==> src/rtl/dram_slot_arbiter.sv <==
// DRAM slot arbiter: VID > CPU > DMA, one owner per DRAM cycle.
// Optional DMA starvation guard enabled by defining ARB_DMA_STARVE_EN.
module dram_slot_arbiter #(
  parameter logic [3:0] DMA_STARVE_MAX = 4'd7
) (
  input  logic        fclk,
  input  logic        rst_n,
  input  logic        dram_cbeg,
  input  logic        dram_rrdy,
  input  logic [15:0] dram_rdata,
  output logic        dram_req,
  output logic        dram_rnw,
  output logic [20:0] dram_addr,
  output logic [1:0]  dram_bsel,
  output logic [15:0] dram_wdata,
  input  logic        vid_req,
  input  logic [20:0] vid_addr,
  output logic        vid_rstb,
  input  logic        cpu_req,
  input  logic        cpu_rnw,
  input  logic [7:0]  cpu_page,
  input  logic        cpu_romnram,
  input  logic [13:0] cpu_a,
  input  logic [7:0]  cpu_wd,
  output logic        cpu_wgnt,
  output logic        cpu_rstb,
  output logic [7:0]  cpu_rd,
  input  logic        dma_req,
  input  logic        dma_rnw,
  input  logic [20:0] dma_addr,
  input  logic [15:0] dma_wd,
  output logic        dma_wgnt,
  output logic        dma_rstb,
  output logic [15:0] rdata
);

  typedef enum logic [2:0] {
    OWN_NONE,
    OWN_VID_RD,
    OWN_CPU_RD,
    OWN_DMA_RD,
    OWN_CPU_WR,
    OWN_DMA_WR
  } own_e;

  own_e own_q;
  logic cpu_hi_q;
  logic cpu_dram;
  logic dma_boost;
  logic g_vid, g_cpu, g_dma;

  always_comb begin
    cpu_dram = cpu_req & ~cpu_romnram;
    g_vid    = vid_req;
    g_dma    = ~vid_req & dma_req & (~cpu_dram | dma_boost);
    g_cpu    = ~vid_req & cpu_dram & ~g_dma;
  end

`ifdef ARB_DMA_STARVE_EN
  logic [3:0] starve_q, starve_d;

  always_comb begin
    dma_boost = (starve_q >= DMA_STARVE_MAX);
    starve_d  = starve_q;
    if (!dma_req || g_dma)
      starve_d = '0;
    else if (g_cpu)
      starve_d = starve_q + 4'd1;
  end

  always_ff @(posedge fclk or negedge rst_n) begin
    if (!rst_n)
      starve_q <= '0;
    else if (dram_cbeg)
      starve_q <= starve_d;
  end
`else
  logic unused_starve;
  assign dma_boost     = 1'b0;
  assign unused_starve = ^DMA_STARVE_MAX;
`endif

  always_ff @(posedge fclk or negedge rst_n) begin
    if (!rst_n) begin
      own_q      <= OWN_NONE;
      cpu_hi_q   <= 1'b0;
      dram_req   <= 1'b0;
      dram_rnw   <= 1'b0;
      dram_addr  <= '0;
      dram_bsel  <= '0;
      dram_wdata <= '0;
      vid_rstb   <= 1'b0;
      cpu_wgnt   <= 1'b0;
      cpu_rstb   <= 1'b0;
      cpu_rd     <= '0;
      dma_wgnt   <= 1'b0;
      dma_rstb   <= 1'b0;
      rdata      <= '0;
    end else begin
      vid_rstb <= 1'b0;
      cpu_rstb <= 1'b0;
      dma_rstb <= 1'b0;
      cpu_wgnt <= 1'b0;
      dma_wgnt <= 1'b0;
      if (dram_rrdy) begin
        unique case (own_q)
          OWN_VID_RD: begin
            rdata    <= dram_rdata;
            vid_rstb <= 1'b1;
            own_q    <= OWN_NONE;
          end
          OWN_DMA_RD: begin
            rdata    <= dram_rdata;
            dma_rstb <= 1'b1;
            own_q    <= OWN_NONE;
          end
          OWN_CPU_RD: begin
            cpu_rd   <= cpu_hi_q ? dram_rdata[15:8]
                                 : dram_rdata[7:0];
            cpu_rstb <= 1'b1;
            own_q    <= OWN_NONE;
          end
          default: ;
        endcase
      end
      // new slot owner overrides whatever completion did above
      if (dram_cbeg) begin
        dram_req   <= g_vid | g_cpu | g_dma;
        dram_rnw   <= 1'b0;
        dram_addr  <= '0;
        dram_bsel  <= '0;
        dram_wdata <= '0;
        own_q      <= OWN_NONE;
        unique case (1'b1)
          g_vid: begin
            dram_rnw  <= 1'b1;
            dram_addr <= vid_addr;
            dram_bsel <= 2'b11;
            own_q     <= OWN_VID_RD;
          end
          g_cpu: begin
            dram_rnw   <= cpu_rnw;
            dram_addr  <= {cpu_page, cpu_a[13:1]};
            dram_bsel  <= cpu_a[0] ? 2'b10 : 2'b01;
            dram_wdata <= {cpu_wd, cpu_wd};
            cpu_hi_q   <= cpu_a[0];
            cpu_wgnt   <= ~cpu_rnw;
            own_q      <= cpu_rnw ? OWN_CPU_RD : OWN_CPU_WR;
          end
          g_dma: begin
            dram_rnw   <= dma_rnw;
            dram_addr  <= dma_addr;
            dram_bsel  <= 2'b11;
            dram_wdata <= dma_rnw ? 16'h0000 : dma_wd;
            dma_wgnt   <= ~dma_rnw;
            own_q      <= dma_rnw ? OWN_DMA_RD : OWN_DMA_WR;
          end
          default: ;
        endcase
      end
    end
  end

endmodule
==> config.mk <==
export PLATFORM = ihp-sg13g2
export DESIGN_NAME = dram_slot_arbiter
export DESIGN_NICKNAME = d
export VERILOG_FILES = /design/src/rtl/dram_slot_arbiter.sv
export SDC_FILE = /design/constraint.sdc
export NUM_CORES = 1
export LEC_CHECK = 0
export BUFFER_PORTS_ARGS = -buffer_cell sg13g2_buf_2
export CAP_MARGIN = 30
export CORE_MARGIN = 24
export CORE_UTILIZATION = 32
export CTS_CLUSTER_DIAMETER = 60
export CTS_CLUSTER_SIZE = 8
export DETAILED_ROUTE_END_ITERATION = 8
export HOLD_SLACK_MARGIN = 0.15
export PLACE_DENSITY = 0.64
export SLEW_MARGIN = 20
export SYNTH_ARGS = -nofsm -noshare
export SYNTH_HDL_FRONTEND = slang
export SYNTH_SLANG_ARGS = --single-unit
==> constraint.sdc <==
create_clock -name fclk -period 1.1 [get_ports fclk]
set_clock_uncertainty 0.2 [all_clocks]
set_input_delay 0.11 -clock fclk [delete_from_list [all_inputs] [get_ports fclk]]
set_output_delay 0.11 -clock fclk [all_outputs]
set_load 0.05 [all_outputs]
==> results of run 1 <==
[cell families (layout without fill, tap and decap cells)]
logic type | count (synthesis) | in the layout | synth area share, %
simple gates | 135 | 135 | 19.36
flops | 74 | 74 | 56.30
mux | 34 | 34 | 9.581
compound gates | 39 | 39 | 7.260
buf+inv | 57 | 460 | 7.496
[cells in the final DEF, fill, tap and decap left out, types with 15 or more instances in the layout]
cell type,n
buf_2,203
dlygate4sd3_1,145
dfrbpq_1,74
nand3_1,54
buf_1,43
mux2_1,34
inv_1,30
nand4_1,28
nand2_1,25
a22oi_1,18
buf_8,18
nor2b_1,16
buf_16,16
a221oi_1,15
[worst max-delay path, cell delays in order]
cell           delay (ps)
dlygate4sd3_1         380
buf_2                  80
nand3_1                40
dlygate4sd3_1         360
nand4_1               100
[worst max path at each step]
stage,from,to,slack (ps),depth (start not counted)
6_report,vid_addr[14],dram_addr[14]$_DFFE_PN0P_,-20,5
5_1_grt,cpu_req,dram_bsel[0]$_DFFE_PN0P_,-30,7
4_1_cts,dram_cbeg,cpu_hi_q$_DFFE_PN0P_,0.6,6
3_5_place_dp,vid_req,dram_addr[3]$_DFFE_PN0P_,-40,7
3_3_place_gp,dram_cbeg,dram_wdata[0]$_DFFE_PN0P_,6,5
2_1_floorplan,own_q[2]$_DFFE_PN0P_,rdata[10]$_DFFE_PN0P_,130,4
[timing repair]
item	4_1_cts	5_1_grt
setup buffers	0	10
endpoints found under the hold margin	116	49
gates resized for setup	0	8
hold buffers	118	39
setup endpoints to repair	0	34
[through the flow]
step	hold slack, ps	setup WS, ps	TNS [ps]	total power, mW
after floorplan	7.008	125.3	0	5.381
after detailed placement	57.15	-40.33	-183.0	6.121
after global placement	57.56	6.404	0	6.091
after CTS	-153.6	0.5501	0	9.712
final	-83.15	-16.79	-16.90	9.796
after global routing	-71.48	-29.70	-156.2	10.11
[power groups by stage]
| stage | Clock, mW | Combinational (mW) | Sequential [mW] |
|---|---|---|---|
| final | 3.12 | 2.39 | 4.29 |
| after global routing | 3.28 | 2.51 | 4.32 |
| after CTS | 3.16 | 2.27 | 4.28 |
| after detailed placement | 0 | 1.80 | 4.32 |
| after global placement | 0 | 1.78 | 4.31 |
| after floorplan | 0 | 0.435 | 4.95 |
[state kept, by name (all words and copies together) (netlist names)]
| name | flops |
|---|---|
| cpu_rstb | 1 |
| dram_wdata | 16 |
| cpu_rd | 8 |
| own_q | 3 |
| dram_bsel | 2 |
| rdata | 16 |
| vid_rstb | 1 |
| dma_rstb | 1 |
| dram_rnw | 1 |
| cpu_wgnt | 1 |
| dram_addr | 21 |
| cpu_hi_q | 1 |
| dram_req | 1 |
| dma_wgnt | 1 |
[metal layers]
layer | wire, um | share of wire (%)
Metal5 | 0 | 0
Metal4 | 1605 | 6.5
Metal3 | 9595 | 39
Metal2 | 13310 | 54
[area by class of cell]
type / instances / area share (%)
Sequential cell: 74 / 30.53
Clock buffer: 17 / 6.311
Multi-Input combinational cell: 208 / 19.77
Timing Repair Buffer: 412 / 41.95
Inverter: 25 / 1.161
Clock inverter: 6 / 0.2751
==> results.sh, run 1 <==
export IMPL_status="complete, but fails checks"
export IMPL_violations="negative hold slack, max-fanout violations, negative setup slack"
export IMPL_hold_path_end="dram_rnw$_DFFE_PN0P_"
export IMPL_post_route_period_util_pct=101.5
export IMPL_grt_pass1_vias=4248
export IMPL_final_min_clock_period_ps=1117
export IMPL_hold_ws_ps=-83.15
export IMPL_path_class="in -> reg"
export IMPL_fin_cells=742
export IMPL_synth_area_um2=6439
export IMPL_layout_nets=852
export IMPL_drt_pass1_iter_count=5
export IMPL_timing_slew_headroom_pct=93.27
export IMPL_max_slew_worst_pin_slew_ps=168.7
export IMPL_yosys_top_cells_area="dfrbpq_1 (56%), mux2_1 (9.6%), nand3_1 (7.6%)"
export IMPL_p_clk_share_pct=31.8
export IMPL_synth_warnings=1
export IMPL_num_rows=36
export IMPL_final_hold_viol_count=8
export IMPL_cts_path_max_buffers=2
export IMPL_grt_max_degree=17
export IMPL_fanout_violations=1
export IMPL_first_iter_violations=387
export IMPL_core_um2=19270
export IMPL_static_leakage_power_nw=602.2
export IMPL_fill_cells=902
export IMPL_hp_start="dma_rnw"
export IMPL_drive_above_1_share_pct=33.29
export IMPL_fin_util_pct=61.62
export IMPL_end_kind="register"
export IMPL_multi_input_area_um2=2348
export IMPL_io_buffers=183
export IMPL_setup_violations=2
export IMPL_clkSinkCount=74
export IMPL_taps=0
export IMPL_metal3_usage_pct=12.03
export IMPL_p_sw_share_pct=23.78
export IMPL_cts_htree_levels=4
export IMPL_gp_congestion=0.5938
export IMPL_regArea_um2=3625
export IMPL_worstSetupStartpointType="primary input"
export IMPL_synth_cells=339
export IMPL_r2r_cells=4
export IMPL_antenna_found_initial=0
export IMPL_required_ps=1060
export IMPL_route_detailed_drc=0
export IMPL_powerDensity_nw_per_um2=825.0
export IMPL_rr_endpoint="rdata[1]$_DFFE_PN0P_"
export IMPL_placed_area_um2=8611
export IMPL_dieWidth_um=189.9
export IMPL_vias=4412
export IMPL_netlist_area_leader_share_pct=56.30
export IMPL_floorplan_die_area_um2=36040
export IMPL_io_pins=184
export IMPL_p_int_mw=7.466
export IMPL_max_freq_mhz=895.4
export IMPL_synthToLayoutAreaGrowth_pct=84.39
export IMPL_cp_arrival_ps=1070
export IMPL_wire_per_inst_um=33.04
export IMPL_regToRegSetupSlack_ps=30
export IMPL_grt_pass1_wl_um=32980
export IMPL_holdPathStages=4
export IMPL_vdd_drop_max_v=0.007703
export IMPL_insertion_delay_ps=290
export IMPL_finalMaxSlewViolations=0
export IMPL_grt_overflow_total=0
export IMPL_synth_flop_cell="dfrbpq_1"
export IMPL_routed_wl_um=24510
export IMPL_clk_pin_slew_ps=30
export IMPL_avgSynthCellArea_um2=19.00
export IMPL_viasPerCell=5.946
export IMPL_cts_tree="built"
export IMPL_die_h_um=189.9
export IMPL_cts_buffers=17
export IMPL_power_frac_comb_pct=24.4
export IMPL_synth_common_cells="dfrbpq_1 (74), nand3_1 (54), mux2_1 (34)"
export IMPL_maxCapViolCount=0
export IMPL_hp_class="in -> reg"
export IMPL_rsz0062_at_grt="yes"
export IMPL_worst_slack_ps=-16.79
export IMPL_ys_ff_latch=74
export IMPL_seqPwrFrac_pct=43.8
export IMPL_p_switching_mw=2.330
export IMPL_use_metal2_pct=22.25
export IMPL_timing_rr_start="own_q[2]$_DFFE_PN0P_"
export IMPL_busiest_layer="Metal2"
export IMPL_yosysSeqAreaShare_pct=56.30
export IMPL_place_inst=564
export IMPL_syn_nets=453
export IMPL_final_cell_area_um2=11870
export IMPL_synth_top_cell_by_area="dfrbpq_1"
export IMPL_use_metal4_pct=0.2707
export IMPL_diodes=0
export IMPL_dp_hpwl_um=16240
export IMPL_root_buffer="buf_8"
export IMPL_yosysUniqueCellTypes=23
export IMPL_crit_fanout=1
export IMPL_track_usage_pct=8.343
export IMPL_synth_most_common_cell="dfrbpq_1"
export IMPL_start_util_pct=33.42
export IMPL_postRouteAntennaNets=0
(Power assumes the default switching activity.)
==> run 2, diff against run 1 <==
--- a/config.mk
+++ b/config.mk
@@ -7,14 +7,18 @@
 export LEC_CHECK = 0
 export BUFFER_PORTS_ARGS = -buffer_cell sg13g2_buf_2
 export CAP_MARGIN = 30
+export CELL_PAD_IN_SITES_DETAIL_PLACEMENT = 0
+export CELL_PAD_IN_SITES_GLOBAL_PLACEMENT = 2
 export CORE_MARGIN = 24
-export CORE_UTILIZATION = 32
+export CORE_UTILIZATION = 30
+export CTS_BUF_LIST = sg13g2_buf_16
 export CTS_CLUSTER_DIAMETER = 60
 export CTS_CLUSTER_SIZE = 8
 export DETAILED_ROUTE_END_ITERATION = 8
 export HOLD_SLACK_MARGIN = 0.15
-export PLACE_DENSITY = 0.64
+export PLACE_DENSITY = 0.87
 export SLEW_MARGIN = 20
 export SYNTH_ARGS = -nofsm -noshare
 export SYNTH_HDL_FRONTEND = slang
 export SYNTH_SLANG_ARGS = --single-unit
+export TNS_END_PERCENT = 50
==> results.sh, run 2 (synthesized netlist as in run 1, its figures left out) <==
export IMPL_route_detailed_drc=0
export IMPL_pre_cts_slack_ps=-8.237
export IMPL_largest_reg_flops=21
export IMPL_io_buffers=183
export IMPL_route_metal4_wl_um=1164
export IMPL_hp_class="in -> reg"
export IMPL_cp_common_cell="buf_2"
export IMPL_crit_fanout=8
export IMPL_setup_violations=0
export IMPL_die_h_um=194.5
export IMPL_postRouteAntennaNets=0
export IMPL_dp_hpwl_um=16410
export IMPL_layout_nets=832
export IMPL_viasPerCell=5.680
export IMPL_required_ps=950
export IMPL_drt_pass1_iter_count=4
export IMPL_fanout_violations=1
export IMPL_finalMaxSlewViolations=0
export IMPL_vias=4101
export IMPL_worst_slack_ps=48.03
export IMPL_core_um2=21030
export IMPL_cts_path_max_buffers=2
export IMPL_cts_htree_levels=4
export IMPL_max_slew_worst_pin_slew_ps=234.6
export IMPL_place_inst=559
export IMPL_clkSinkCount=74
export IMPL_end_kind="async pin"
export IMPL_fin_util_pct=55.16
export IMPL_io_pins=184
export IMPL_final_common_cell="buf_2"
export IMPL_grt_max_degree=17
export IMPL_start_util_pct=30.62
export IMPL_max_freq_mhz=950.6
export IMPL_path_class="in -> async"
export IMPL_grt_pass1_vias=4312
export IMPL_final_hold_viol_count=5
export IMPL_clk_pin_slew_ps=20
export IMPL_first_iter_violations=275
export IMPL_floorplan_die_area_um2=37830
export IMPL_diodes=0
export IMPL_root_buffer="buf_16"
export IMPL_insertion_delay_ps=220
export IMPL_taps=0
export IMPL_wire_per_inst_um=31.63
export IMPL_crit_chain="dlygate4sd3_1 > buf_2 > buf_8 > buf_2"
export IMPL_wl_metal3_um=9739
export IMPL_p_sw_share_pct=23.83
export IMPL_dieWidth_um=194.5
export IMPL_gp_congestion=0.5945
export IMPL_fin_cells=722
export IMPL_final_min_clock_period_ps=1052
export IMPL_power_frac_comb_pct=23.6
export IMPL_powerDensity_nw_per_um2=845.2
export IMPL_violations="negative hold slack, max-fanout violations"
export IMPL_cts_tree="built"
export IMPL_cts_buffers=17
export IMPL_timing_slew_headroom_pct=90.64
export IMPL_routed_wl_um=22840
export IMPL_antenna_found_initial=0
export IMPL_p_int_mw=7.467
export IMPL_slowest_delay_ps=340
export IMPL_post_route_period_util_pct=95.63
export IMPL_status="complete, but fails checks"
export IMPL_vdd_drop_max_v=0.006590
export IMPL_static_leakage_power_nw=708.5
export IMPL_seqPwrFrac_pct=43.9
export IMPL_slowest_stage="dlygate4sd3_1"
export IMPL_synthToLayoutAreaGrowth_pct=80.14
export IMPL_mostFrequentLayoutCells="buf_2 (199), dlygate4sd3_1 (138), dfrbpq_1 (73)"
export IMPL_drive_above_1_share_pct=32.83
export IMPL_grt_overflow_total=0
export IMPL_num_rows=38
export IMPL_p_clk_share_pct=32.6
export IMPL_grt_pass1_wl_um=32930
export IMPL_worstSetupStartpointType="primary input"
export IMPL_p_switching_mw=2.336
export IMPL_top_register="dram_addr"
export IMPL_track_usage_pct=7.749
export IMPL_maxCapViolCount=0
export IMPL_hold_ws_ps=-58.74
export IMPL_fin_setup_tns_ps=0
export IMPL_drt_metal2_wl_um=11930
export IMPL_largestRegisters="dram_addr x21, dram_wdata x16, rdata x16"
export IMPL_cp_arrival_ps=900
[run 2: cell count changes in the layout (fill, tap and decap cells not counted), moves of 4 or more]
| cell | delta |
|---|---|
| buf_8 | -5 |
| dlygate4sd3_1 | -7 |
| buf_2 | -4 |
| buf_1 | -4 |
[run 2: metrics by stage]
stage          power, mW  area, um2  hold WS, ps
2_1_floorplan      5.381       6439        7.008
3_3_place_gp       6.075       8502        58.58
3_5_place_dp       6.100       8502        66.41
4_1_cts            9.733      11230       -126.1
5_1_grt            10.11      11600       -63.35
6_report           9.804      11600       -58.74
[run 2: final timing paths]
path | from | endpoint | slack [ps] | depth (start not counted)
worst min register to register | own_q[1]$_DFFE_PN0P_ | vid_rstb$_DFF_PN0_ | 80 | 1
worst max register to register | own_q[2]$_DFFE_PN0P_ | cpu_rd[4]$_DFFE_PN0P_ | 50 | 4
worst min-delay path | dma_req | dram_req$_DFFE_PN0P_ | -60 | 3
worst max-delay path | rst_n | dram_addr[9]$_DFFE_PN0P_ | 50 | 4
min in group asynchronous | rst_n | dram_wdata[13]$_DFFE_PN0P_ | 330 | 2
max in group fclk | own_q[2]$_DFFE_PN0P_ | cpu_rd[4]$_DFFE_PN0P_ | 50 | 4
[run 2: layout make-up]
type / instances / area [um2]
clock inverters: 6 / 32.66
repair buffers: 392 / 4692
flip-flops and latches: 74 / 3627
multi-input cells: 208 / 2339
clock buffers: 17 / 771.1
fillers: 1120 / 9429
inverters: 25 / 137.9
[run 2: repair_timing]
item | in CTS | in global routing
setup buffers | 0 | 2
hold endpoints to repair | 94 | 54
resized for setup | 2 | 3
hold buffers | 117 | 21
pin swaps | 0 | 1
setup endpoints to repair | 8 | 14
[run 2: power by group through the flow]
stage	Clock (mW)	Sequential (mW)	Combinational [mW]
final	3.20	4.30	2.31
after global routing	3.35	4.33	2.42
after CTS	3.23	4.28	2.22
after detailed placement	0	4.32	1.78
after global placement	0	4.31	1.76
after floorplan	0	4.95	0.435
[run 2: metal layers]
| layer | up-vias | track usage (%) | share of wire [%] |
|---|---|---|---|
| Metal2 | 1907 | 19.27 | 52 |
| Metal4 | 0 | 0.4589 | 5.1 |
| Metal3 | 146 | 12.08 | 43 |
| Metal5 | - | 0 | 0 |
| Metal1 | 2048 | - | - |
[run 2: critical path: cells and delay by family]
family | cells | cell delay, ps
buf+inv | 4 | 780
